Note: the PDK is modified. The flow below ran on IHP SG13G2 with a modified .lib file, in which the cells' delays, pin capacitances and power were randomly rescaled. The results are therefore not those of the original IHP SG13G2. The other PDK files (.lef, .gds, wire RC) are unchanged.

===== src/rtl/md_sequencer.sv =====
// Iterative multiply/divide unit with HI/LO registers for the EX stage.
// One shift-add (mult) or restoring-subtract (div) step per cycle, then a sign-fixup cycle.
module md_sequencer #(
    parameter int WIDTH = 32
) (
    input  logic             clk,
    input  logic             reset,
    input  logic             start,
    input  logic [1:0]       md_op,
    input  logic [WIDTH-1:0] A,
    input  logic [WIDTH-1:0] B,
    input  logic             hi_we,
    input  logic             lo_we,
    input  logic [WIDTH-1:0] wdata,
    output logic             busy,
    output logic             done,
    output logic [WIDTH-1:0] HI,
    output logic [WIDTH-1:0] LO
);
    localparam int CW = $clog2(WIDTH);

    typedef enum logic [1:0] {S_IDLE, S_MUL, S_DIV, S_FIX} state_t;

    state_t           r_state;
    state_t           w_state_next;
    logic [CW-1:0]    r_cnt;
    logic [WIDTH-1:0] r_acc;
    logic [WIDTH-1:0] r_q;
    logic [WIDTH-1:0] r_b;
    logic [WIDTH-1:0] r_hi;
    logic [WIDTH-1:0] r_lo;
    logic             r_is_div;
    logic             r_neg_q;
    logic             r_neg_r;
    logic             r_done;
    logic             w_busy;

    // Operand conditioning at launch. A divide by zero keeps A raw and clears
    // both sign flags so the iterations leave HI=A and LO=all ones untouched.
    logic             w_signed;
    logic             w_div;
    logic             w_dbz;
    logic             w_a_neg;
    logic             w_b_neg;
    logic [WIDTH-1:0] w_a_mag;
    logic [WIDTH-1:0] w_b_mag;

    assign w_signed = md_op[0];
    assign w_div    = md_op[1];
    assign w_dbz    = w_div & (B == '0);
    assign w_a_neg  = w_signed & A[WIDTH-1] & ~w_dbz;
    assign w_b_neg  = w_signed & B[WIDTH-1];
    assign w_a_mag  = w_a_neg ? -A : A;
    assign w_b_mag  = w_b_neg ? -B : B;

    // Multiply step: conditional add of the multiplicand, then shift {acc,q} right.
    logic [WIDTH:0]   w_mul_sum;
    assign w_mul_sum = {1'b0, r_acc} + (r_q[0] ? {1'b0, r_b} : '0);

    // Divide step: shift next dividend bit into the remainder and trial-subtract.
    logic [WIDTH:0]   w_div_shift;
    logic             w_div_ok;
    logic [WIDTH-1:0] w_div_diff;
    assign w_div_shift = {r_acc, r_q[WIDTH-1]};
    assign w_div_ok    = (w_div_shift >= {1'b0, r_b});
    assign w_div_diff  = w_div_shift[WIDTH-1:0] - r_b;

    logic [2*WIDTH-1:0] w_prod;
    logic [2*WIDTH-1:0] w_prod_fix;
    assign w_prod     = {r_acc, r_q};
    assign w_prod_fix = r_neg_q ? -w_prod : w_prod;

    always_ff @(posedge clk) begin
        if (reset) begin
            r_state <= S_IDLE;
        end else begin
            r_state <= w_state_next;
        end
    end

    always_comb begin
        w_state_next = r_state;
        case (r_state)
            S_IDLE:  if (start) w_state_next = w_div ? S_DIV : S_MUL;
            S_MUL,
            S_DIV:   if (r_cnt == CW'(WIDTH-1)) w_state_next = S_FIX;
            default: w_state_next = S_IDLE;
        endcase
    end

    always_comb begin
        w_busy = (r_state != S_IDLE);
    end

    always_ff @(posedge clk) begin
        if (reset) begin
            r_cnt    <= '0;
            r_acc    <= '0;
            r_q      <= '0;
            r_b      <= '0;
            r_is_div <= 1'b0;
            r_neg_q  <= 1'b0;
            r_neg_r  <= 1'b0;
        end else begin
            case (r_state)
                S_IDLE: if (start) begin
                    r_cnt    <= '0;
                    r_acc    <= '0;
                    r_q      <= w_div ? w_a_mag : w_b_mag;
                    r_b      <= w_div ? w_b_mag : w_a_mag;
                    r_is_div <= w_div;
                    r_neg_q  <= w_a_neg ^ w_b_neg;
                    r_neg_r  <= w_div & w_a_neg;
                end
                S_MUL: begin
                    r_acc <= w_mul_sum[WIDTH:1];
                    r_q   <= {w_mul_sum[0], r_q[WIDTH-1:1]};
                    r_cnt <= r_cnt + 1'b1;
                end
                S_DIV: begin
                    r_acc <= w_div_ok ? w_div_diff : w_div_shift[WIDTH-1:0];
                    r_q   <= {r_q[WIDTH-2:0], w_div_ok};
                    r_cnt <= r_cnt + 1'b1;
                end
                default: ;
            endcase
        end
    end

    always_ff @(posedge clk) begin
        if (reset) begin
            r_hi   <= '0;
            r_lo   <= '0;
            r_done <= 1'b0;
        end else begin
            r_done <= (r_state == S_FIX);
            if (r_state == S_FIX) begin
                if (r_is_div) begin
                    r_lo <= r_neg_q ? -r_q : r_q;
                    r_hi <= r_neg_r ? -r_acc : r_acc;
                end else begin
                    {r_hi, r_lo} <= w_prod_fix;
                end
            end else if (r_state == S_IDLE && !start) begin
                if (hi_we) r_hi <= wdata;
                if (lo_we) r_lo <= wdata;
            end
        end
    end

    assign busy = w_busy;
    assign done = r_done;
    assign HI   = r_hi;
    assign LO   = r_lo;

endmodule


===== config.mk =====
export PLATFORM = ihp-sg13g2
export DESIGN_NAME = md_sequencer
export DESIGN_NICKNAME = d
export VERILOG_FILES = /design/src/rtl/md_sequencer.sv
export SDC_FILE = /design/constraint.sdc
export NUM_CORES = 1
export LEC_CHECK = 0
export BUFFER_PORTS_ARGS = -buffer_cell sg13g2_buf_2
export CAP_MARGIN = 0
export CORE_MARGIN = 20
export CORE_UTILIZATION = 51
export DETAILED_ROUTE_END_ITERATION = 8
export GPL_TIMING_DRIVEN = 0
export HOLD_SLACK_MARGIN = 0.05
export LIB_FILES = /design/modified/sg13g2_stdcell_typ_1p20V_25C.lib
export MAX_ROUTING_LAYER = Metal4
export PLACE_DENSITY = 0.77
export SLEW_MARGIN = 20
export SYNTH_ARGS = -nofsm -noshare
export SYNTH_HDL_FRONTEND = slang
export SYNTH_SLANG_ARGS = --single-unit

===== constraint.sdc =====
create_clock -name clk -period 5 [get_ports clk]
set_input_delay 0.5 -clock clk [delete_from_list [all_inputs] [get_ports clk]]
set_output_delay 0.5 -clock clk [all_outputs]
set_load 0.02 [all_outputs]

===== ihp-sg13g2_excerpts/config.mk =====
# From ihp-sg13g2/config.mk (excerpt)
# The design's config.mk overrides what is set with ?=.
export DONT_USE_CELLS += \
sg13g2_lgcp_1 \
sg13g2_sighold \
sg13g2_slgcp_1 \
sg13g2_dfrbp_2
export CORE_MARGIN ?= 17.5
export PLACE_DENSITY ?= 0.65
export MIN_ROUTING_LAYER    ?= Metal2
export MAX_ROUTING_LAYER    ?= Metal5

===== ihp-sg13g2_excerpts/tech.lef =====
# From ihp-sg13g2/lef/sg13g2_tech.lef (excerpt)
LAYER Metal2
  TYPE ROUTING ;
  DIRECTION VERTICAL ;
  PITCH 0.48 ;
  WIDTH 0.20 ;
END Metal2
LAYER Metal3
  TYPE ROUTING ;
  DIRECTION HORIZONTAL ;
  PITCH 0.42 ;
  WIDTH 0.20 ;
END Metal3
LAYER Metal4
  TYPE ROUTING ;
  DIRECTION VERTICAL ;
  PITCH 0.48 ;
  WIDTH 0.20 ;
END Metal4
LAYER Metal5
  TYPE ROUTING ;
  DIRECTION HORIZONTAL ;
  PITCH 0.42 ;
  WIDTH 0.20 ;
END Metal5
# From ihp-sg13g2/lef/sg13g2_stdcell.lef (excerpt)
SITE CoreSite
  CLASS CORE ;
  SIZE 0.48 BY 3.78 ;
END CoreSite

===== ihp-sg13g2_excerpts/setRC.tcl =====
# From ihp-sg13g2/setRC.tcl (excerpt)
# Resistance in kohm and capacitance in pF, per um of wire. Final timing uses extracted values instead.
set_layer_rc -layer Metal2 -resistance 2.53519E-03 -capacitance 1.69121E-04
set_layer_rc -layer Metal3 -resistance 1.54329E-03 -capacitance 1.82832E-04
set_layer_rc -layer Metal4 -resistance 6.31424E-04 -capacitance 1.66454E-04
set_layer_rc -layer Metal5 -resistance 6.84051E-04 -capacitance 8.57431E-05
set_wire_rc -signal -resistance 2.07259E-03 -capacitance 1.73072E-04
set_wire_rc -clock -resistance 2.48603E-03 -capacitance 1.44812E-04

===== ihp-sg13g2_excerpts/modified/cells.lib =====
/* modified .lib (not the original values) */
/* Excerpt of the modified library that the flow read. Cells: for some kinds of gate, the type with
   the most instances after synthesis (run 1). Some cells of the worst setup path after synthesis
   (run 1) are included. Some of that path's arcs have their delay table, with only the index points
   near the path's slews and loads. Where several tables fit an arc's edges, the slowest sets its
   delay; tables that set no delay on this path are left out. The other tables are samples, cut to
   their first index points. Everything else is left out. */
/* /design/modified/sg13g2_stdcell_typ_1p20V_25C.lib (modified) */
library (sg13g2_stdcell_typ_1p20V_25C) {
  delay_model : table_lookup;
  capacitive_load_unit (1,pf);
  leakage_power_unit : "1pW";
  time_unit : "1ns";
  voltage_unit : "1V";
  nom_voltage : 1.2;
  power_lut_template (POWER_7x7ds1) {
    variable_1 : input_transition_time;
    variable_2 : total_output_net_capacitance;
  }
  lu_table_template (TIMING_DELAY_7x7ds1) {
    variable_1 : input_net_transition;
    variable_2 : total_output_net_capacitance;
  }
  power_lut_template (passive_POWER_7x1ds1) {
    variable_1 : input_transition_time;
  }
  cell (sg13g2_a21oi_1) {
    area : 9.072;
    cell_leakage_power : 162.557;
    pin (Y) {
      direction : "output";
      function : "!((A1*A2)+B1)";
      max_capacitance : 0.3;
      timing () {
        related_pin : "A2";
        timing_sense : negative_unate;
        timing_type : combinational;
        cell_rise (TIMING_DELAY_7x7ds1) {
          index_1 ("0.0186, 0.0966");
          index_2 ("0.001, 0.0234, 0.039");
          values ( \
            "0.0329673, 0.111871, 0.166079", \
            "0.0498747, 0.131782, 0.186075" \
          );
        }
      }
      internal_power () {
        related_pin : "B1";
        rise_power (POWER_7x7ds1) {
          index_1 ("0.0186, 0.0966, 0.174");
          index_2 ("0.001, 0.0234");
          values ( \
            "0.00116853, 0.00140168", \
            "0.00113756, 0.00127201", \
            "0.0012178, 0.00123212" \
          );
        }
      }
    }
    pin (A1) {
      direction : "input";
      capacitance : 0.00244128;
      rise_capacitance : 0.0024186;
      fall_capacitance : 0.00246396;
    }
    pin (A2) {
      direction : "input";
      capacitance : 0.00247009;
      rise_capacitance : 0.00250761;
      fall_capacitance : 0.00243256;
    }
    pin (B1) {
      direction : "input";
      capacitance : 0.00233141;
      rise_capacitance : 0.00238853;
      fall_capacitance : 0.00227431;
    }
  }
  cell (sg13g2_and2_1) {
    area : 9.072;
    cell_leakage_power : 198.158;
    pin (X) {
      direction : "output";
      function : "(A*B)";
      max_capacitance : 0.3;
      timing () {
        related_pin : "A";
        timing_sense : positive_unate;
        timing_type : combinational;
        cell_rise (TIMING_DELAY_7x7ds1) {
          index_1 ("0.0186, 0.0966");
          index_2 ("0.001, 0.0234");
          values ( \
            "0.0404415, 0.0824", \
            "0.0600772, 0.102629" \
          );
        }
      }
    }
    pin (A) {
      direction : "input";
      capacitance : 0.00233916;
      rise_capacitance : 0.00234082;
      fall_capacitance : 0.00233748;
    }
    pin (B) {
      direction : "input";
      capacitance : 0.00233323;
      rise_capacitance : 0.00238234;
      fall_capacitance : 0.00228412;
    }
  }
  cell (sg13g2_buf_1) {
    area : 7.2576;
    cell_leakage_power : 168.785;
    pin (X) {
      direction : "output";
      function : "A";
      max_capacitance : 0.3;
      timing () {
        related_pin : "A";
        timing_sense : positive_unate;
        timing_type : combinational;
        cell_fall (TIMING_DELAY_7x7ds1) {
          index_1 ("0.0186, 0.0966");
          index_2 ("0.001, 0.0234, 0.039");
          values ( \
            "0.0347809, 0.0712081, 0.0942308", \
            "0.0564177, 0.0938098, 0.116876" \
          );
        }
      }
      internal_power () {
        related_pin : "A";
        rise_power (POWER_7x7ds1) {
          index_1 ("0.0186, 0.0966");
          index_2 ("0.001, 0.0234, 0.039");
          values ( \
            "0.00548584, 0.00587944, 0.00586933", \
            "0.00522533, 0.00554795, 0.00562167" \
          );
        }
      }
    }
    pin (A) {
      direction : "input";
      capacitance : 0.00185598;
      rise_capacitance : 0.00188004;
      fall_capacitance : 0.00183192;
    }
  }
  cell (sg13g2_dfrbpq_1) {
    area : 48.9888;
    cell_leakage_power : 1306.92;
    pin (Q) {
      direction : "output";
      function : "IQ";
      max_capacitance : 0.3;
      timing () {
        related_pin : "CLK";
        timing_sense : non_unate;
        timing_type : rising_edge;
        cell_rise (TIMING_DELAY_7x7ds1) {
          index_1 ("0.0186, 0.0966, 0.174");
          index_2 ("0.001, 0.0234");
          values ( \
            "0.15006, 0.212694", \
            "0.186128, 0.249314", \
            "0.21077, 0.27384" \
          );
        }
      }
    }
    pin (CLK) {
      direction : "input";
      capacitance : 0.0026035;
      rise_capacitance : 0.00279119;
      fall_capacitance : 0.00238453;
      internal_power () {
        rise_power (passive_POWER_7x1ds1) {
          index_1 ("0.0186, 0.0966, 0.174");
          values ( \
            "0.00762229, 0.00735574, 0.00737396" \
          );
        }
      }
    }
    pin (D) {
      direction : "input";
      capacitance : 0.00133444;
      rise_capacitance : 0.00132496;
      fall_capacitance : 0.00134394;
    }
    pin (RESET_B) {
      direction : "input";
      capacitance : 0.00478146;
      rise_capacitance : 0.00479079;
      fall_capacitance : 0.00477368;
    }
    ff (IQ,IQN) {
      clear : "RESET_B'";
      clocked_on : "CLK";
      next_state : "D";
    }
  }
  cell (sg13g2_inv_1) {
    area : 5.4432;
    cell_leakage_power : 164.438;
    pin (Y) {
      direction : "output";
      function : "!(A)";
      max_capacitance : 0.3;
      timing () {
        related_pin : "A";
        timing_sense : negative_unate;
        timing_type : combinational;
        cell_rise (TIMING_DELAY_7x7ds1) {
          index_1 ("0.0186, 0.0966, 0.174");
          index_2 ("0.001, 0.0234");
          values ( \
            "0.0152179, 0.0628237", \
            "0.0294767, 0.0942605", \
            "0.0365999, 0.119162" \
          );
        }
      }
    }
    pin (A) {
      direction : "input";
      capacitance : 0.00215059;
      rise_capacitance : 0.0021894;
      fall_capacitance : 0.00211178;
    }
  }
  cell (sg13g2_mux2_1) {
    area : 18.144;
    cell_leakage_power : 684.822;
    pin (X) {
      direction : "output";
      function : "(!S*A0)+(S*A1)";
      max_capacitance : 0.3;
      timing () {
        related_pin : "A0";
        timing_sense : positive_unate;
        timing_type : combinational;
        cell_rise (TIMING_DELAY_7x7ds1) {
          index_1 ("0.0186, 0.0966, 0.174");
          index_2 ("0.001, 0.0234, 0.039");
          values ( \
            "0.0536561, 0.101618, 0.131766", \
            "0.0777754, 0.125964, 0.156177", \
            "0.0941884, 0.142983, 0.173293" \
          );
        }
      }
    }
    pin (A0) {
      direction : "input";
      capacitance : 0.0020298;
      rise_capacitance : 0.0020608;
      fall_capacitance : 0.0019988;
    }
    pin (A1) {
      direction : "input";
      capacitance : 0.00210577;
      rise_capacitance : 0.00213664;
      fall_capacitance : 0.00207489;
    }
    pin (S) {
      direction : "input";
      capacitance : 0.00368673;
      rise_capacitance : 0.00372051;
      fall_capacitance : 0.00365294;
    }
  }
  cell (sg13g2_nand2_1) {
    area : 7.2576;
    cell_leakage_power : 151.117;
    pin (Y) {
      direction : "output";
      function : "!(A*B)";
      max_capacitance : 0.3;
    }
    pin (A) {
      direction : "input";
      capacitance : 0.00297251;
      rise_capacitance : 0.00301547;
      fall_capacitance : 0.00292955;
    }
    pin (B) {
      direction : "input";
      capacitance : 0.00306746;
      rise_capacitance : 0.00318891;
      fall_capacitance : 0.00294601;
    }
  }
  cell (sg13g2_nand4_1) {
    area : 10.8864;
    pin (Y) {
      direction : "output";
      function : "!(A*B*C*D)";
      max_capacitance : 0.3;
      timing () {
        related_pin : "A";
        timing_sense : negative_unate;
        timing_type : combinational;
        cell_fall (TIMING_DELAY_7x7ds1) {
          index_1 ("0.0966, 0.174");
          index_2 ("0.001, 0.0234");
          values ( \
            "0.0624629, 0.202126", \
            "0.0762773, 0.227059" \
          );
        }
      }
    }
    pin (A) {
      direction : "input";
      capacitance : 0.00295716;
      rise_capacitance : 0.00298954;
      fall_capacitance : 0.00292477;
    }
    pin (B) {
      direction : "input";
      capacitance : 0.00310065;
      rise_capacitance : 0.00320019;
      fall_capacitance : 0.0030011;
    }
    pin (C) {
      direction : "input";
      capacitance : 0.00311994;
      rise_capacitance : 0.00323257;
      fall_capacitance : 0.00300731;
    }
    pin (D) {
      direction : "input";
      capacitance : 0.00308932;
      rise_capacitance : 0.00321491;
      fall_capacitance : 0.00296374;
    }
  }
  cell (sg13g2_nor2_1) {
    area : 7.2576;
    cell_leakage_power : 223.893;
    pin (Y) {
      direction : "output";
      function : "!(A+B)";
      max_capacitance : 0.3;
    }
    pin (A) {
      direction : "input";
      capacitance : 0.00246295;
      rise_capacitance : 0.00243987;
      fall_capacitance : 0.00248604;
    }
    pin (B) {
      direction : "input";
      capacitance : 0.00236444;
      rise_capacitance : 0.00242414;
      fall_capacitance : 0.00230473;
    }
  }
  cell (sg13g2_nor3_2) {
    area : 16.3296;
    pin (Y) {
      direction : "output";
      function : "!(A+B+C)";
      max_capacitance : 0.6;
      timing () {
        related_pin : "B";
        timing_sense : negative_unate;
        timing_type : combinational;
        cell_rise (TIMING_DELAY_7x7ds1) {
          index_1 ("0.0186, 0.0966, 0.174");
          index_2 ("0.001, 0.0468");
          values ( \
            "0.0634036, 0.264007", \
            "0.0874587, 0.292518", \
            "0.101729, 0.318182" \
          );
        }
      }
    }
    pin (A) {
      direction : "input";
      capacitance : 0.00466535;
      rise_capacitance : 0.00461207;
      fall_capacitance : 0.00471863;
    }
    pin (B) {
      direction : "input";
      capacitance : 0.00465896;
      rise_capacitance : 0.00465762;
      fall_capacitance : 0.00466029;
    }
    pin (C) {
      direction : "input";
      capacitance : 0.0045132;
      rise_capacitance : 0.00465195;
      fall_capacitance : 0.00437444;
    }
  }
  cell (sg13g2_o21ai_1) {
    area : 9.072;
    cell_leakage_power : 238.083;
    pin (Y) {
      direction : "output";
      function : "!((A1+A2)*B1)";
      max_capacitance : 0.3;
      timing () {
        related_pin : "A2";
        timing_sense : negative_unate;
        timing_type : combinational;
        cell_rise (TIMING_DELAY_7x7ds1) {
          index_1 ("0.0186, 0.0966");
          index_2 ("0.001, 0.0234, 0.039");
          values ( \
            "0.0345054, 0.127655, 0.191004", \
            "0.0518595, 0.148675, 0.212232" \
          );
        }
      }
    }
    pin (A1) {
      direction : "input";
      capacitance : 0.00273096;
      rise_capacitance : 0.00280599;
      fall_capacitance : 0.00265593;
    }
    pin (A2) {
      direction : "input";
      capacitance : 0.00270589;
      rise_capacitance : 0.00285731;
      fall_capacitance : 0.00255446;
    }
    pin (B1) {
      direction : "input";
      capacitance : 0.0025998;
      rise_capacitance : 0.00267269;
      fall_capacitance : 0.00252691;
    }
  }
  cell (sg13g2_or2_1) {
    area : 9.072;
    cell_leakage_power : 180.385;
    pin (X) {
      direction : "output";
      function : "(A+B)";
      max_capacitance : 0.3;
      timing () {
        related_pin : "B";
        timing_sense : positive_unate;
        timing_type : combinational;
        cell_fall (TIMING_DELAY_7x7ds1) {
          index_1 ("0.0186, 0.0966");
          index_2 ("0.001, 0.0234");
          values ( \
            "0.0868765, 0.152303", \
            "0.119157, 0.185457" \
          );
        }
      }
    }
    pin (A) {
      direction : "input";
      capacitance : 0.00237;
      rise_capacitance : 0.00236093;
      fall_capacitance : 0.00237906;
    }
    pin (B) {
      direction : "input";
      capacitance : 0.00220524;
      rise_capacitance : 0.002255;
      fall_capacitance : 0.00215546;
    }
  }
  cell (sg13g2_tiehi) {
    area : 7.2576;
    cell_leakage_power : 87.0991;
    pin (L_HI) {
      direction : "output";
      function : "1";
    }
  }
  cell (sg13g2_xnor2_1) {
    area : 14.5152;
    cell_leakage_power : 259.04;
    pin (Y) {
      direction : "output";
      function : "!(A^B)";
      max_capacitance : 0.3;
      timing () {
        related_pin : "B";
        timing_sense : positive_unate;
        timing_type : combinational;
        when : "A";
        cell_fall (TIMING_DELAY_7x7ds1) {
          index_1 ("0.0186, 0.0966");
          index_2 ("0.001, 0.0234");
          values ( \
            "0.0510773, 0.115865", \
            "0.0738102, 0.140311" \
          );
        }
      }
    }
    pin (A) {
      direction : "input";
      capacitance : 0.00567801;
      rise_capacitance : 0.00571153;
      fall_capacitance : 0.00564449;
    }
    pin (B) {
      direction : "input";
      capacitance : 0.00513919;
      rise_capacitance : 0.00516071;
      fall_capacitance : 0.00511768;
    }
  }
}

(results with the modified .lib)
==> Word level (Yosys, flattened, before mapping) <==
Cells that the tools add are included.
W data, S select, Z words.
{ "totals": {"regBits": 171, "in_bits": 103} }
{ "classes": {"magnitude_cmp": 1, "muxes": 27, "n_eq_ne": 6, "reduce_logical": 17, "n_addsub": 8, "bitwise_logic": 7} }
{ "ops": {"columns": ["op", "count"], "rows": [
  ["$mux W32", 18],
  ["$pmux W32 S3", 2],
  ["$neg A32 Y32", 4],
  ["$mux W64", 1],
  ["$neg A64 Y64", 1],
  ["$add A32 B32 Y33", 1],
  ["$ge A33 B32 Y1", 1],
  ["$logic_not A32 Y1", 1],
  ["$sub A32 B32 Y32", 1],
  ["$reduce_and A2 Y1", 6],
  ["$pmux W5 S2", 1],
  ["$reduce_bool A2 Y1", 5],
  ["$mux W2", 3],
  ["$add A5 B1 Y5 const B", 1],
  ["$and A1 B1 Y1", 5],
  ["$eq A5 B5 Y1 const B", 1],
  ["$mux W5", 1],
  ["$eq A2 B2 Y1 const B", 2],
  ["$pmux W2 S2", 1],
  ["$reduce_bool A3 Y1", 1],
  ["$eq A2 B1 Y1 const B", 1],
  ["$logic_not A2 Y1", 1],
  ["$ne A2 B1 Y1 const B", 1],
  ["$ne A2 B2 Y1 const B", 1],
  ["other kinds (5)", 5]
]} }

==> Longest topological paths before layout <==
Gate-level depths: netlist (run 1).
{ "depth": {"ltp_word": 8, "ltp_mapped": 19, "depth_no_buf": 13} }

==> Worst setup path before layout (run 1) <==
Ideal clock, no wire load.
{ "synth_path": {"kind": "input -> register", "startpoint": "input B[1]", "endpoint": "register r_b[29]", "path_slack_ps": 2994, "t_required_ps": 4887, "t_arrival_ps": 1892, "path_stages": 18, "path_buffers": 6, "path_cell_list": "buf_1 nor4_1 nand4_1 or2_1 buf_2 nor3_2 nand4_1 buf_1 nor4_1 buf_1 nor2_1 buf_2 buf_2 nor2b_1 xnor2_1 o21ai_1 nand2_1 a21oi_1"} }
{ "synth_between": {"elab_chain_cells": 6, "word_cells_on_any_way": 8} }
{ "synth_rtl": {"columns": ["item", "line", "rtl"], "rows": [
  ["start: declaration", "11", "input logic [WIDTH-1:0] B,"],
  ["parallel branches: the longest is 5 deep, another holds $neg A32 Y32", null, null],
  ["$mux W32 (*)", "110", "r_b <= w_div ? w_b_mag : w_a_mag;"],
  ["end signal: assignment", "110", null],
  ["end: declaration", "29", "logic [WIDTH-1:0] r_b;"]
]} }
Every way passes the cells marked *.
A chain may end at the register's enable or synchronous reset.

==> Worst setup path after layout (run 1) <==
{ "layout_path": {"startpoint": "register r_q[0]", "endpoint": "register r_hi[31], in the netlist HI[31]"} }
{ "layout_between": {"elab_chain_cells": 4} }
{ "layout_rtl": {"columns": ["item", "line", "rtl"], "rows": [
  ["start: declaration", "28", "logic [WIDTH-1:0] r_q;"],
  ["start signal: assignment", "109", "r_q <= w_div ? w_a_mag : w_b_mag;"],
  ["start signal: assignment", "117", "r_q <= {w_mul_sum[0], r_q[WIDTH-1:1]};"],
  ["start signal: assignment", "122", "r_q <= {r_q[WIDTH-2:0], w_div_ok};"],
  ["$neg A64 Y64", "71", "assign w_prod_fix = r_neg_q ? -w_prod : w_prod;"],
  ["$mux W64", "71", null],
  ["$mux W32", "138", "if (r_is_div) begin"],
  ["$mux W32", "137", "if (r_state == S_FIX) begin"],
  ["end signal: assignment", "140", "r_hi <= r_neg_r ? -r_acc : r_acc;"],
  ["end signal: assignment", "142", "{r_hi, r_lo} <= w_prod_fix;"],
  ["end signal: assignment", "145", "if (hi_we) r_hi <= wdata;"],
  ["end: declaration", "30", "logic [WIDTH-1:0] r_hi;"]
]} }
No other way between the ends.

==> Use of the excerpt's cells after synthesis (run 1) <==
{ "synth_cells_by_type": {"columns": ["cell_type", "count", "total_area_um2"], "rows": [
  ["buf_1", 320, 2322.4],
  ["a21oi_1", 284, 2576.4],
  ["nand2_1", 281, 2039.4],
  ["nor2_1", 257, 1865.2],
  ["o21ai_1", 235, 2131.9],
  ["dfrbpq_1", 171, 8377.1],
  ["xnor2_1", 160, 2322.4],
  ["inv_1", 77, 419.1],
  ["mux2_1", 55, 997.9],
  ["and2_1", 47, 426.4],
  ["or2_1", 39, 353.8],
  ["nand4_1", 19, 206.8],
  ["nor3_2", 2, 32.7],
  ["tiehi", 1, 7.3],
  ["types not in the excerpt (20)", 541, 6090.4],
  ["total", 2489, 30169.3]
]} }

==> Worst setup path after synthesis (run 1), arc by arc <==
Ideal clock, no wire load.
{ "synth_path_start": {"kind": "input -> register", "port_arrival_ns": 0.5000} }
{ "synth_path_arcs": {"columns": ["cell_type", "arc", "edge_in_out", "input_slew_ns", "load_pF", "cell_delay_ns", "out_arrival_ns"], "rows": [
  ["buf_1", "A->X", "fall->fall", 0.0000, 0.0132, 0.0494, 0.5494],
  ["nor4_1", "A->Y", "fall->rise", 0.0328, 0.0080, 0.2004, 0.7498],
  ["nand4_1", "C->Y", "rise->fall", 0.1913, 0.0051, 0.1206, 0.8704],
  ["or2_1", "B->X", "fall->fall", 0.0801, 0.0021, 0.1156, 0.9860],
  ["buf_2", "A->X", "fall->fall", 0.0269, 0.0128, 0.0533, 1.0394],
  ["nor3_2", "B->Y", "fall->rise", 0.0218, 0.0108, 0.1072, 1.1465],
  ["nand4_1", "A->Y", "rise->fall", 0.1032, 0.0018, 0.0689, 1.2154],
  ["buf_1", "A->X", "fall->fall", 0.0541, 0.0101, 0.0596, 1.2750],
  ["nor4_1", "C->Y", "fall->rise", 0.0276, 0.0019, 0.1087, 1.3837],
  ["buf_1", "A->X", "rise->rise", 0.0943, 0.0170, 0.0853, 1.4690],
  ["nor2_1", "B->Y", "rise->fall", 0.0524, 0.0021, 0.0336, 1.5026],
  ["buf_2", "A->X", "fall->fall", 0.0240, 0.0220, 0.0606, 1.5632],
  ["buf_2", "A->X", "fall->fall", 0.0305, 0.0270, 0.0671, 1.6302],
  ["nor2b_1", "B_N->Y", "fall->fall", 0.0354, 0.0051, 0.0746, 1.7048],
  ["xnor2_1", "B->Y", "fall->fall", 0.0326, 0.0051, 0.0671, 1.7719],
  ["o21ai_1", "A2->Y", "fall->rise", 0.0367, 0.0032, 0.0477, 1.8196],
  ["nand2_1", "B->Y", "rise->fall", 0.0421, 0.0024, 0.0365, 1.8561],
  ["a21oi_1", "A2->Y", "fall->rise", 0.0290, 0.0013, 0.0364, 1.8925]
]} }
{ "synth_capture": {"t_arrival_ns": 1.8925, "t_required_ns": 4.8870, "path_slack_ns": 2.9945} }

(results with the modified .lib)
==> results of run 1 <==
==> Yosys cell counts <==
library cell	instances	area (um^2)
tiehi	1	7.26
nor4_2	2	43.5
a22oi_1	63	683
a21oi_1	284	2580
buf_1	320	2320
a221oi_1	45	653
and2_1	47	426
a21o_1	19	241
nand3_1	48	435
and3_1	9	114
inv_1	77	419
nor3_2	2	32.7
xnor2_1	160	2320
or4_1	13	189
buf_2	7	63.5
nand2b_2	1	14.5
and4_1	9	131
nand4_1	19	207
xor2_1	71	1030
nor2_1	257	1870
dfrbpq_1	171	8380
or3_1	17	216
o21ai_1	235	2130
buf_4	6	87.1
mux2_1	55	998
nand3b_1	6	76.2
buf_8	2	47.2
nor2_2	1	10.9
or2_1	39	354
nor2b_1	52	472
nor3_1	90	816
nor4_1	22	240
nand2_1	281	2040
nand2b_1	58	526
==> cell type report <==
class,instances,area (um^2)
clock buffers,60,1660
fillers,3279,22100
repair buffers,324,2640
flip-flops and latches,171,8380
inverters,77,419
tie cells,171,1240
plain buffers,335,2520
multi-input cells,1905,18800
==> cell families (layout without fill, tap and decap cells) <==
logic type / Yosys count / count (layout)
multiplexers: 55 / 55
XOR/XNOR: 231 / 231
flip-flops: 171 / 171
other: 1 / 171
AND/OR/NAND/NOR: 973 / 973
buffers and inverters: 412 / 796
AO/OA/AOI/OAI: 646 / 646
==> worst reg2reg max path: stages, from the launching register on <==
cell,delay (ns)
dfrbpq_1,0.17
buf_8,0.06
nor4_2,0.21
nand4_1,0.19
or4_1,0.27
or4_1,0.18
buf_4,0.06
or4_1,0.20
buf_4,0.06
nor4_2,0.25
or2_1,0.16
buf_8,0.05
buf_1,0.11
nand2b_2,0.04
buf_4,0.06
or4_1,0.19
o21ai_1,0.07
xnor2_1,0.10
a22oi_1,0.05
inv_1,0.02
==> layer usage <==
| layer | part of all wire (%) | wire length (um) | global-route usage, % |
|---|---|---|---|
| Metal5 | 0 | 0 | - |
| Metal4 | 13 | 12900 | 3.25 |
| Metal3 | 46 | 45800 | 26.0 |
| Metal2 | 41 | 41300 | 35.7 |
==> state kept, by name (all words and copies together) (netlist names) <==
register and flops:
r_b 32, HI 32, r_neg_q 1, r_state 2
r_acc 32, r_is_div 1, r_neg_r 1, LO 32
r_cnt 5, r_q 32, done 1
==> how the worst max path moves through the flow <==
stage / startpoint / to / slack (ns) / depth (start not counted)
CTS: r_q[0]$_SDFFE_PP0P_ / HI[31]$_SDFFE_PP0P_ / 2.47 / 19
floorplan: B[1] / r_b[29]$_SDFFE_PP0P_ / 2.99 / 18
detailed placement: B[0] / r_b[10]$_SDFFE_PP0P_ / 2.42 / 20
finish: r_q[0]$_SDFFE_PP0P_ / HI[31]$_SDFFE_PP0P_ / 2.41 / 19
global route: r_q[0]$_SDFFE_PP0P_ / HI[19]$_SDFFE_PP0P_ / 2.28 / 18
global placement: B[0] / r_b[10]$_SDFFE_PP0P_ / 2.64 / 18
==> stage by stage <==
step           total power, mW  worst slack (ns)
2_1_floorplan             2.11              2.99
3_3_place_gp              2.45              2.64
3_5_place_dp              2.54              2.42
4_1_cts                   3.99              2.47
5_1_grt                   4.19              2.28
6_report                  4.04              2.41
==> power breakdown <==
group	switching, mW	internal [mW]
clock network	0.471	0.985
registers	0.0208	1.37
logic	0.798	0.399
==> cells in the final DEF (no fill, tap or decap), types with 39 or more instances in the layout <==
| master | instances |
|---|---|
| nor3_1 | 90 |
| or2_1 | 39 |
| a22oi_1 | 63 |
| buf_1 | 487 |
| nand2b_1 | 58 |
| nor2_1 | 257 |
| o21ai_1 | 235 |
| dfrbpq_1 | 171 |
| and2_1 | 47 |
| tiehi | 171 |
| buf_2 | 164 |
| a221oi_1 | 45 |
| nand2_1 | 281 |
| nand3_1 | 48 |
| xnor2_1 | 160 |
| mux2_1 | 55 |
| xor2_1 | 71 |
| inv_1 | 77 |
| a21oi_1 | 284 |
| nor2b_1 | 52 |
==> reports/metrics.cfg, run 1 <==
[timing]
period_needed_ns = 2.59
fmax_mhz = 386
hold_viol = 0
post-route-period-util_pct = 51.8
worst_pin_slew_ns = 0.380
setup_violations = 0
slew_headroom_pct = 84.8
tns_ns = 0
final-max-slew-violation-count = 0
rsz0062_at_grt = false
drv_fanout = 1
holdWs_ns = 0.276
worst_clock_skew_ns = 0.0105

[floorplanning]
io_pins = 169
tap_cells = 0
coreArea_mm2 = 0.0578
start_util_pct = 52.2
die_h_um = 283
die_area_mm2 = 0.0802
dieWidth_um = 283
rows = 63

[logic_synthesis]
synth_comb_area_leader = simple AND/OR/NAND/NOR gates
synthSimpleGateAreaFrac_pct = 27.2
muxShareOfSynthArea_pct = 3.31
synth_compound_area_share_pct = 20.8
synth_xor_area_share_pct = 11.1
synthesis.area_mm2 = 0.0302
seq_area_frac_synth_pct = 27.8
synth_area_per_cell_um2 = 12.1
syn_inst = 2489
yosysWarnings = 1
yosys.cell_types.count = 34
ys_ff_latch = 171

[cells_and_area]
stdcell_area_mm2 = 0.0357
stdcell_count = 3043
finalCoreUtilization_pct = 61.7
area_delta_synth_final_pct = 18.3
n_antenna_cell = 0
post_route_cells_drive_above_1_share_pct = 7.82
finalNetCount = 3137

[power]
powerDensity_mw_per_mm2 = 113
leakagePower_nw = 2480
vdd_drop_max_mv = 2.51

[clock_network]
cts_sinks = 171
numCtsBuffers = 49
cts_resized = 0
holdBufCountCts = 0
cts_tree = done
h-tree-depth = 5
post_cts.repair.setup_buffers = 0
cts-root-buf = buf_8
cts.clk_slew.worst_paths_ns = 0.02
clk_latency_ns = 0.22
cts.path.max_buffers = 3

[route]
drc = 0
dr.pass1.iters = 7
post_drt_via_cell_ratio = 6.64
vias = 20200
drtIter0Drc = 2001
detail_route.wirelength_um = 100000
wl_per_cell_um = 32.9
ant_nets = 0

[min_path]
min_path_type = reg -> reg
min-delay-start = r_cnt[4]$_SDFFE_PP0P_
min_to = r_cnt[4]$_SDFFE_PP0P_
min_path_cells = 2

[global_routing]
grt_max_degree = 17
grt_overflow = 0
grtUsageTotal_pct = 22.0
grt_pass1_vias = 19000
grt_pass1_wl_um = 145000
antenna_found_initial = 0

[critical_path]
crit_path_end_kind = register
r2r_end = HI[31]$_SDFFE_PP0P_
cp_max_fo = 8
path_cells = buf_8, nor4_2, nand4_1, or4_1, or4_1, buf_4, or4_1, buf_4, nor4_2, or2_1, buf_8, buf_1, nand2b_2, buf_4, or4_1, o21ai_1, xnor2_1, a22oi_1, inv_1
crit_arrival_ns = 2.70
crit_family = simple AND/OR/NAND/NOR gates
worstRegToRegCells = 19
worstSetupStartpointType = register
reg2reg_from = r_q[0]$_SDFFE_PP0P_
crit_buf_inv = 7
reg2reg_slack_ns = 2.41
required_ns = 5.11
slowest_stage = or4_1
critical_path_class = reg -> reg
cpMostUsedCell = or4_1
critPathMaxStageDelay_ns = 0.27

[place]
placed_area_mm2 = 0.0340
dp_hpwl_um = 83500
gp_congestion = 0.755
placedCellCount = 2983
port_buffers = 157

[flow_run]
maxCapViolCount = 0

[run_status]
status = complete, but fails checks
violations = max-fanout violations

No activity file was read; power rests on OpenSTA's default activity.
==> inputs of run 2 (changes only) <==
--- a/config.mk
+++ b/config.mk
@@ -14,7 +14,7 @@
 export HOLD_SLACK_MARGIN = 0.05
 export LIB_FILES = /design/modified/sg13g2_stdcell_typ_1p20V_25C.lib
 export MAX_ROUTING_LAYER = Metal4
-export PLACE_DENSITY = 0.77
+export PLACE_DENSITY = 0.8
 export SLEW_MARGIN = 20
 export SYNTH_ARGS = -nofsm -noshare
 export SYNTH_HDL_FRONTEND = slang
==> constraint.sdc (replaced) <==
create_clock -name clk -period 2.2 [get_ports clk]
set_input_delay 0.22 -clock clk [delete_from_list [all_inputs] [get_ports clk]]
set_output_delay 0.22 -clock clk [all_outputs]
set_load 0.02 [all_outputs]
(results with the modified .lib)
==> reports/metrics.cfg, run 2 (same netlist as run 1, synthesis figures left out) <==
[critical_path]
crit_path_end_kind = register
cp_max_fo = 5  ; -3
slowest_stage = or4_1
path_cells = buf_8, nor4_2, nand4_1, or4_1, or4_1, buf_4, or4_1, buf_8, nor4_2, buf_2, or2_1, buf_8, buf_16, nand2b_2, buf_8, or4_1, o21ai_1, xnor2_1, a22oi_1, inv_1
crit_arrival_ns = 2.34  ; -0.36 ns
required_ns = 2.31  ; -2.80 ns
crit_family = simple AND/OR/NAND/NOR gates
worstSetupStartpointType = register
critical_path_class = reg -> reg
crit_buf_inv = 8  ; +1
critPathMaxStageDelay_ns = 0.24  ; -0.03 ns

[power]
powerDensity_mw_per_mm2 = 258  ; +130%
seqPwrFrac_pct = 33.7  ; -0.6 points
p_clk_share_pct = 35.7  ; -0.4 points
intPower_mw = 6.33  ; +130%
pwr-share-comb_pct = 30.6  ; +1.0 points
power.switching_mw = 3.02  ; +130%
swShare_pct = 32.3  ; +0.37 points
vdd_drop_max_mv = 7.36  ; +190%
finalPower_mw = 9.35  ; +130%
leakagePower_nw = 2490  ; +0.58%

[clock_network]
h-tree-depth = 5  ; unchanged
cts-root-buf = buf_8
cts_sinks = 171  ; unchanged
cts.path.max_buffers = 3  ; unchanged
cts.clk_slew.worst_paths_ns = 0.02  ; about the same
holdBufCountCts = 0  ; unchanged
cts_tree = done
clk_latency_ns = 0.22  ; about the same
numCtsBuffers = 49  ; unchanged

[timing]
rsz0062_at_grt = true
fmax_mhz = 448  ; +16%
worst_pin_slew_ns = 0.321  ; -0.0588 ns
slew_headroom_pct = 87.2  ; +2.3 points
setup_ws_ns = -0.0315  ; -2.44 ns
holdWs_ns = 0.155  ; -0.121 ns
drv_fanout = 1  ; unchanged
setup_violations = 2  ; +2
hold_viol = 0  ; unchanged
period_needed_ns = 2.23  ; -0.358 ns
post-route-period-util_pct = 101  ; +50 points
final-max-slew-violation-count = 0  ; unchanged
worst_clock_skew_ns = 0.0129  ; +0.00241 ns

[global_routing]
antenna_found_initial = 0  ; unchanged
grt-busiest-layer = Metal2
metal2_usage_pct = 35.9  ; +0.24 points
grt_max_degree = 17  ; unchanged
grt_pass1_wl_um = 144000  ; -0.58%
grt_overflow = 0  ; unchanged
grt_pass1_vias = 18800  ; -1.1%
grtUsageTotal_pct = 21.8  ; -0.19 points
use_metal4_pct = 2.93  ; -0.32 points
grtUsagemetal3_pct = 25.6  ; -0.41 points

[cells_and_area]
stdcell_count = 3073  ; +0.99%
final_cell_mix = 495 x buf_1, 281 x nand2_1, 271 x a21oi_1
final_common_cell = buf_1
nFillCells = 3084  ; -5.9%
finalNetCount = 3167  ; +0.96%
area_delta_synth_final_pct = 20.2
n_antenna_cell = 0  ; unchanged
finalCoreUtilization_pct = 62.7  ; +0.96 points
post_route_cells_drive_above_1_share_pct = 9.53  ; +1.7 points

[route]
ant_nets = 0  ; unchanged
drc = 0  ; unchanged
detail_route.wirelength_um = 101000  ; +0.60%
dr.pass1.iters = 9  ; +2
drtIter0Drc = 2117  ; +5.8%
post_drt_via_cell_ratio = 6.72  ; +1.2%
wl_per_cell_um = 32.8  ; -0.38%
vias = 20700  ; +2.2%

[floorplanning]
die_h_um = 283  ; unchanged
start_util_pct = 52.2  ; unchanged
io_pins = 169  ; unchanged
tap_cells = 0  ; unchanged
coreArea_mm2 = 0.0578  ; unchanged
die_area_mm2 = 0.0802  ; unchanged
rows = 63  ; unchanged
dieWidth_um = 283  ; unchanged

[run_status]
status = complete, but fails checks
violations = max-fanout violations, negative setup slack

[place]
placedCellCount = 2983  ; unchanged
gp_congestion = 0.790  ; +4.6%
port_buffers = 157  ; unchanged
dp_slack_ns = -0.281  ; -2.70 ns
dp_hpwl_um = 81900  ; -1.9%

[min_path]
min_path_type = in -> reg

[flow_run]
maxCapViolCount = 0  ; unchanged

-- run 2: worst reg2reg max path, stage delays in order, from the launching register on --
cell and delay (ns):
dfrbpq_1 0.17, buf_8 0.06, nor4_2 0.18, nand4_1 0.13, or4_1 0.24, or4_1 0.19
buf_4 0.05, or4_1 0.17, buf_8 0.06, nor4_2 0.08, buf_2 0.09, or2_1 0.11
buf_8 0.06, buf_16 0.04, nand2b_2 0.03, buf_8 0.05, or4_1 0.17, o21ai_1 0.07
xnor2_1 0.11, a22oi_1 0.05, inv_1 0.03
-- run 2: final timing paths --
check | startpoint | end | slack (ns) | cells past startpoint
worst max-delay path | r_q[0]$_SDFFE_PP0P_ | HI[31]$_SDFFE_PP0P_ | -0.03 | 20
worst min-delay path | wdata[27] | LO[27]$_SDFFE_PP0P_ | 0.15 | 3
worst max register to register | r_q[0]$_SDFFE_PP0P_ | HI[31]$_SDFFE_PP0P_ | -0.03 | 20
worst min register to register | r_q[5]$_SDFFE_PP0P_ | r_q[5]$_SDFFE_PP0P_ | 0.28 | 2
-- run 2: layer usage --
layer   routed length (um)  vias to the layer above
Metal1                   -                     9448
Metal2               41300                     9381
Metal3               45800                     1828
Metal4               13600                        0
Metal5                   0                        -
-- run 2: power groups by stage --
stage          logic (mW)  clock network [mW]  registers [mW]
3_3_place_gp         2.39                   0            3.16
5_1_grt              3.05                3.43            3.16
6_report             2.86                3.34            3.15
2_1_floorplan        1.60                   0            3.19
3_5_place_dp         2.59                   0            3.17
4_1_cts              2.64                3.29            3.15
-- run 2: through the flow --
stage,TNS (ns),instance area [um^2]
finish,-0.0336,36300
global route,-1.08,36300
CTS,-0.0115,35800
detailed placement,-10.98,34000
global placement,-0.617,32800
floorplan,0,31400
-- run 2: cell type report --
| class | count | area (um^2) | area share, % |
|---|---|---|---|
| plain buffers | 332 | 2520 | 6.96 |
| repair buffers | 357 | 2990 | 8.25 |
| tie cells | 171 | 1240 | 3.42 |
| clock buffers | 60 | 1660 | 4.59 |
| inverters | 77 | 419 | 1.16 |
| multi-input cells | 1905 | 19000 | 52.5 |
| flip-flops and latches | 171 | 8380 | 23.1 |
-- run 2: repair_timing --
item	in CTS	in global routing
setup buffers	5	28
resized for setup	8	54
pin swaps	5	36
cloned	0	0
setup endpoints to repair	41	64
==> inputs of run 3 (changes only) <==
--- a/config.mk
+++ b/config.mk
@@ -5,6 +5,7 @@
 export SDC_FILE = /design/constraint.sdc
 export NUM_CORES = 1
 export LEC_CHECK = 0
+export ABC_AREA = 1
 export BUFFER_PORTS_ARGS = -buffer_cell sg13g2_buf_2
 export CAP_MARGIN = 0
 export CORE_MARGIN = 20
@@ -14,7 +15,7 @@
 export HOLD_SLACK_MARGIN = 0.05
 export LIB_FILES = /design/modified/sg13g2_stdcell_typ_1p20V_25C.lib
 export MAX_ROUTING_LAYER = Metal4
-export PLACE_DENSITY = 0.8
+export PLACE_DENSITY = 0.81
 export SLEW_MARGIN = 20
 export SYNTH_ARGS = -nofsm -noshare
 export SYNTH_HDL_FRONTEND = slang
(results with the modified .lib)
==> reports/metrics.cfg, run 3 <==
[timing]
slew_headroom_pct = 88.8  ; +1.6 points
final-max-slew-violation-count = 0  ; unchanged
period_needed_ns = 2.65  ; +0.421 ns
rsz0062_at_grt = true
post-route-period-util_pct = 121  ; +19 points
drv_fanout = 1  ; unchanged
holdWs_ns = 0.142  ; -0.0130 ns
tns_ns = -23.32  ; -23.29 ns
worst_clock_skew_ns = 0.00868  ; -0.00424 ns
hold_viol = 0  ; unchanged
setup_violations = 109  ; +107
worst_pin_slew_ns = 0.281  ; -0.0399 ns
fmax_mhz = 377  ; -16%
setup_ws_ns = -0.452  ; -0.421 ns

[critical_path]
cpMostUsedCell = nand2_2
critPathMaxStageDelay_ns = 0.17  ; -0.07 ns
critical_path_class = reg -> reg
worstSetupStartpointType = register
crit_buf_inv = 7  ; -1
crit_family = simple AND/OR/NAND/NOR gates
crit_path_end_kind = register
slowest_stage = dfrbpq_1
crit_arrival_ns = 2.76  ; +0.42 ns
required_ns = 2.31  ; about the same
cp_max_fo = 3  ; -2

[global_routing]
grt_max_degree = 17  ; unchanged
antenna_found_initial = 0  ; unchanged
grt-busiest-layer = Metal2
grt_overflow = 0  ; unchanged
grt_pass1_vias = 19000  ; +1.1%
grt_pass1_wl_um = 144000  ; about the same
use_metal4_pct = 5.75  ; +2.8 points
metal2_usage_pct = 42.2  ; +6.3 points
grtUsagemetal3_pct = 26.2  ; +0.60 points
grtUsageTotal_pct = 24.8  ; +3.0 points

[floorplanning]
die_area_mm2 = 0.0710  ; -12%
tap_cells = 0  ; unchanged
coreArea_mm2 = 0.0504  ; -13%
dieWidth_um = 266  ; -5.9%
die_h_um = 266  ; -5.9%
rows = 59  ; -6.3%
io_pins = 169  ; unchanged
start_util_pct = 51.8  ; -0.32 points

[route]
drc = 0  ; unchanged
post_drt_via_cell_ratio = 7.03  ; +4.6%
ant_nets = 0  ; unchanged
dr.pass1.iters = 6  ; -3
drtIter0Drc = 2995  ; +41%
wl_per_cell_um = 33.7  ; +2.8%
vias = 21400  ; +3.5%
detail_route.wirelength_um = 102000  ; +1.7%

[cells_and_area]
area_delta_synth_final_pct = 36.9
finalCoreUtilization_pct = 71.0  ; +8.3 points
stdcell_area_mm2 = 0.0358  ; -1.3%
stdcell_count = 3041  ; -1.0%
post_route_cells_drive_above_1_share_pct = 19.9  ; +10 points
final_common_cell = buf_1
n_antenna_cell = 0  ; unchanged
final_cell_mix = 577 x buf_1, 344 x a21oi_1, 280 x o21ai_1
finalNetCount = 3135  ; -1.0%

[logic_synthesis]
yosys.cell_types.count = 34  ; unchanged
synth.most_common_cell = a21oi_1
synth_top_cell_by_area = dfrbpq_1
yosysWarnings = 1  ; unchanged
synth_top_flop_cell = dfrbpq_1
synth_top_area_share_pct = 32.0  ; +4.3 points
synth_area_per_cell_um2 = 11.8  ; -2.5%
synthesis.area_mm2 = 0.0261  ; -13%
syn_inst = 2212  ; -11%
synth.top_cells.by_count = 451 x a21oi_1, 280 x o21ai_1, 237 x nor2_1, 225 x inv_1, 218 x buf_1
ys_ff_latch = 171  ; unchanged
synthTopCellsByArea = dfrbpq_1 32%, a21oi_1 16%, o21ai_1 9.7%
seq_area_frac_synth_pct = 32.0  ; +4.3 points

[power]
intPower_mw = 10.3  ; +63%
finalPower_mw = 19.3  ; +110%
vdd_drop_max_mv = 9.85  ; +34%
leakagePower_nw = 1970  ; -21%
power.switching_mw = 8.96  ; +200%
seqPwrFrac_pct = 21.3  ; -12 points
pwr-share-comb_pct = 61.3  ; +31 points
powerDensity_mw_per_mm2 = 539  ; +110%
p_clk_share_pct = 17.4  ; -18 points
swShare_pct = 46.5  ; +14 points

[place]
dp_slack_ns = -0.724  ; -0.444 ns
port_buffers = 165  ; +5.1%
placedCellCount = 2671  ; -10%
gp_congestion = 0.723  ; -8.4%
placed_area_mm2 = 0.0298  ; -13%
dp_hpwl_um = 67100  ; -18%

[clock_network]
cts.clk_slew.worst_paths_ns = 0.02  ; about the same
cts_sinks = 171  ; unchanged
cts_tree = done
numCtsBuffers = 49  ; unchanged
clk_latency_ns = 0.22  ; about the same
cts.path.max_buffers = 3  ; unchanged
cts-root-buf = buf_8
h-tree-depth = 5  ; unchanged

[run_status]
status = complete, but fails checks
violations = max-fanout violations, negative setup slack

[flow_run]
maxCapViolCount = 0  ; unchanged

[min_path]
min_path_type = in -> reg

run 3: cell types whose count changed after synthesis, moves of 37 or more:
cell	previous run	this run
a21oi_1	284	451
mux2_1	55	0
xnor2_1	160	88
inv_1	77	225
nand2_1	281	177
or2_1	39	2
and2_1	47	7
xor2_1	71	29
nor3_1	90	41
buf_1	320	218
o21ai_1	235	280
run 3: worst min-delay path, stage by stage:
cell	delay (ns)
buf_2	0.04
a21oi_1	0.04
a21oi_1	0.03
run 3: kinds of logic (layout without fill, tap and decap cells):
logic type	Yosys count	count (layout)	share of synthesized area (%)
compound gates	826	826	30.0
other cells	1	171	0.0278
buf+inv	457	1116	11.4
flops	171	171	32.0
xor+xnor	117	117	6.50
simple gates	640	640	20.1
run 3: power groups by stage:
stage	registers (mW)	logic [mW]	clock network (mW)
after floorplan	4.15	4.91	0
after global placement	4.02	7.37	0
after detailed placement	4.04	8.05	0
after CTS	4.04	9.21	3.26
after global routing	4.15	12.5	3.44
final	4.11	11.8	3.35
run 3: repair_timing:
| item | in CTS | in global routing |
|---|---|---|
| hold buffers | 0 | 0 |
| endpoints found under the setup margin | 134 | 146 |
| setup buffers | 321 | 161 |
| resized for setup | 119 | 289 |
| pin swaps | 72 | 221 |
run 3: routing by layer:
| layer | wire (um) | share of wire [%] |
|---|---|---|
| Metal2 | 40000 | 39 |
| Metal3 | 41200 | 40 |
| Metal4 | 21100 | 21 |
| Metal5 | 0 | 0 |
run 3: layout make-up:
class | count | area, um^2
flip-flops and latches | 171 | 8390
repair buffers | 606 | 5420
plain buffers | 220 | 1900
inverters | 230 | 1330
multi-input cells | 1583 | 15900
clock buffers | 60 | 1660
fillers | 2206 | 14600
tie cells | 171 | 1240
run 3: worst paths after layout:
| kind | startpoint | to | slack, ns | cells after the start |
|---|---|---|---|---|
| max reg2reg | r_q[0]$_SDFFE_PP0P_ | HI[20]$_SDFFE_PP0P_ | -0.45 | 36 |
| min reg2reg | LO[12]$_SDFFE_PP0P_ | LO[12]$_SDFFE_PP0P_ | 0.26 | 2 |
| min | wdata[28] | LO[28]$_SDFFE_PP0P_ | 0.14 | 3 |
| max | r_q[0]$_SDFFE_PP0P_ | HI[20]$_SDFFE_PP0P_ | -0.45 | 36 |
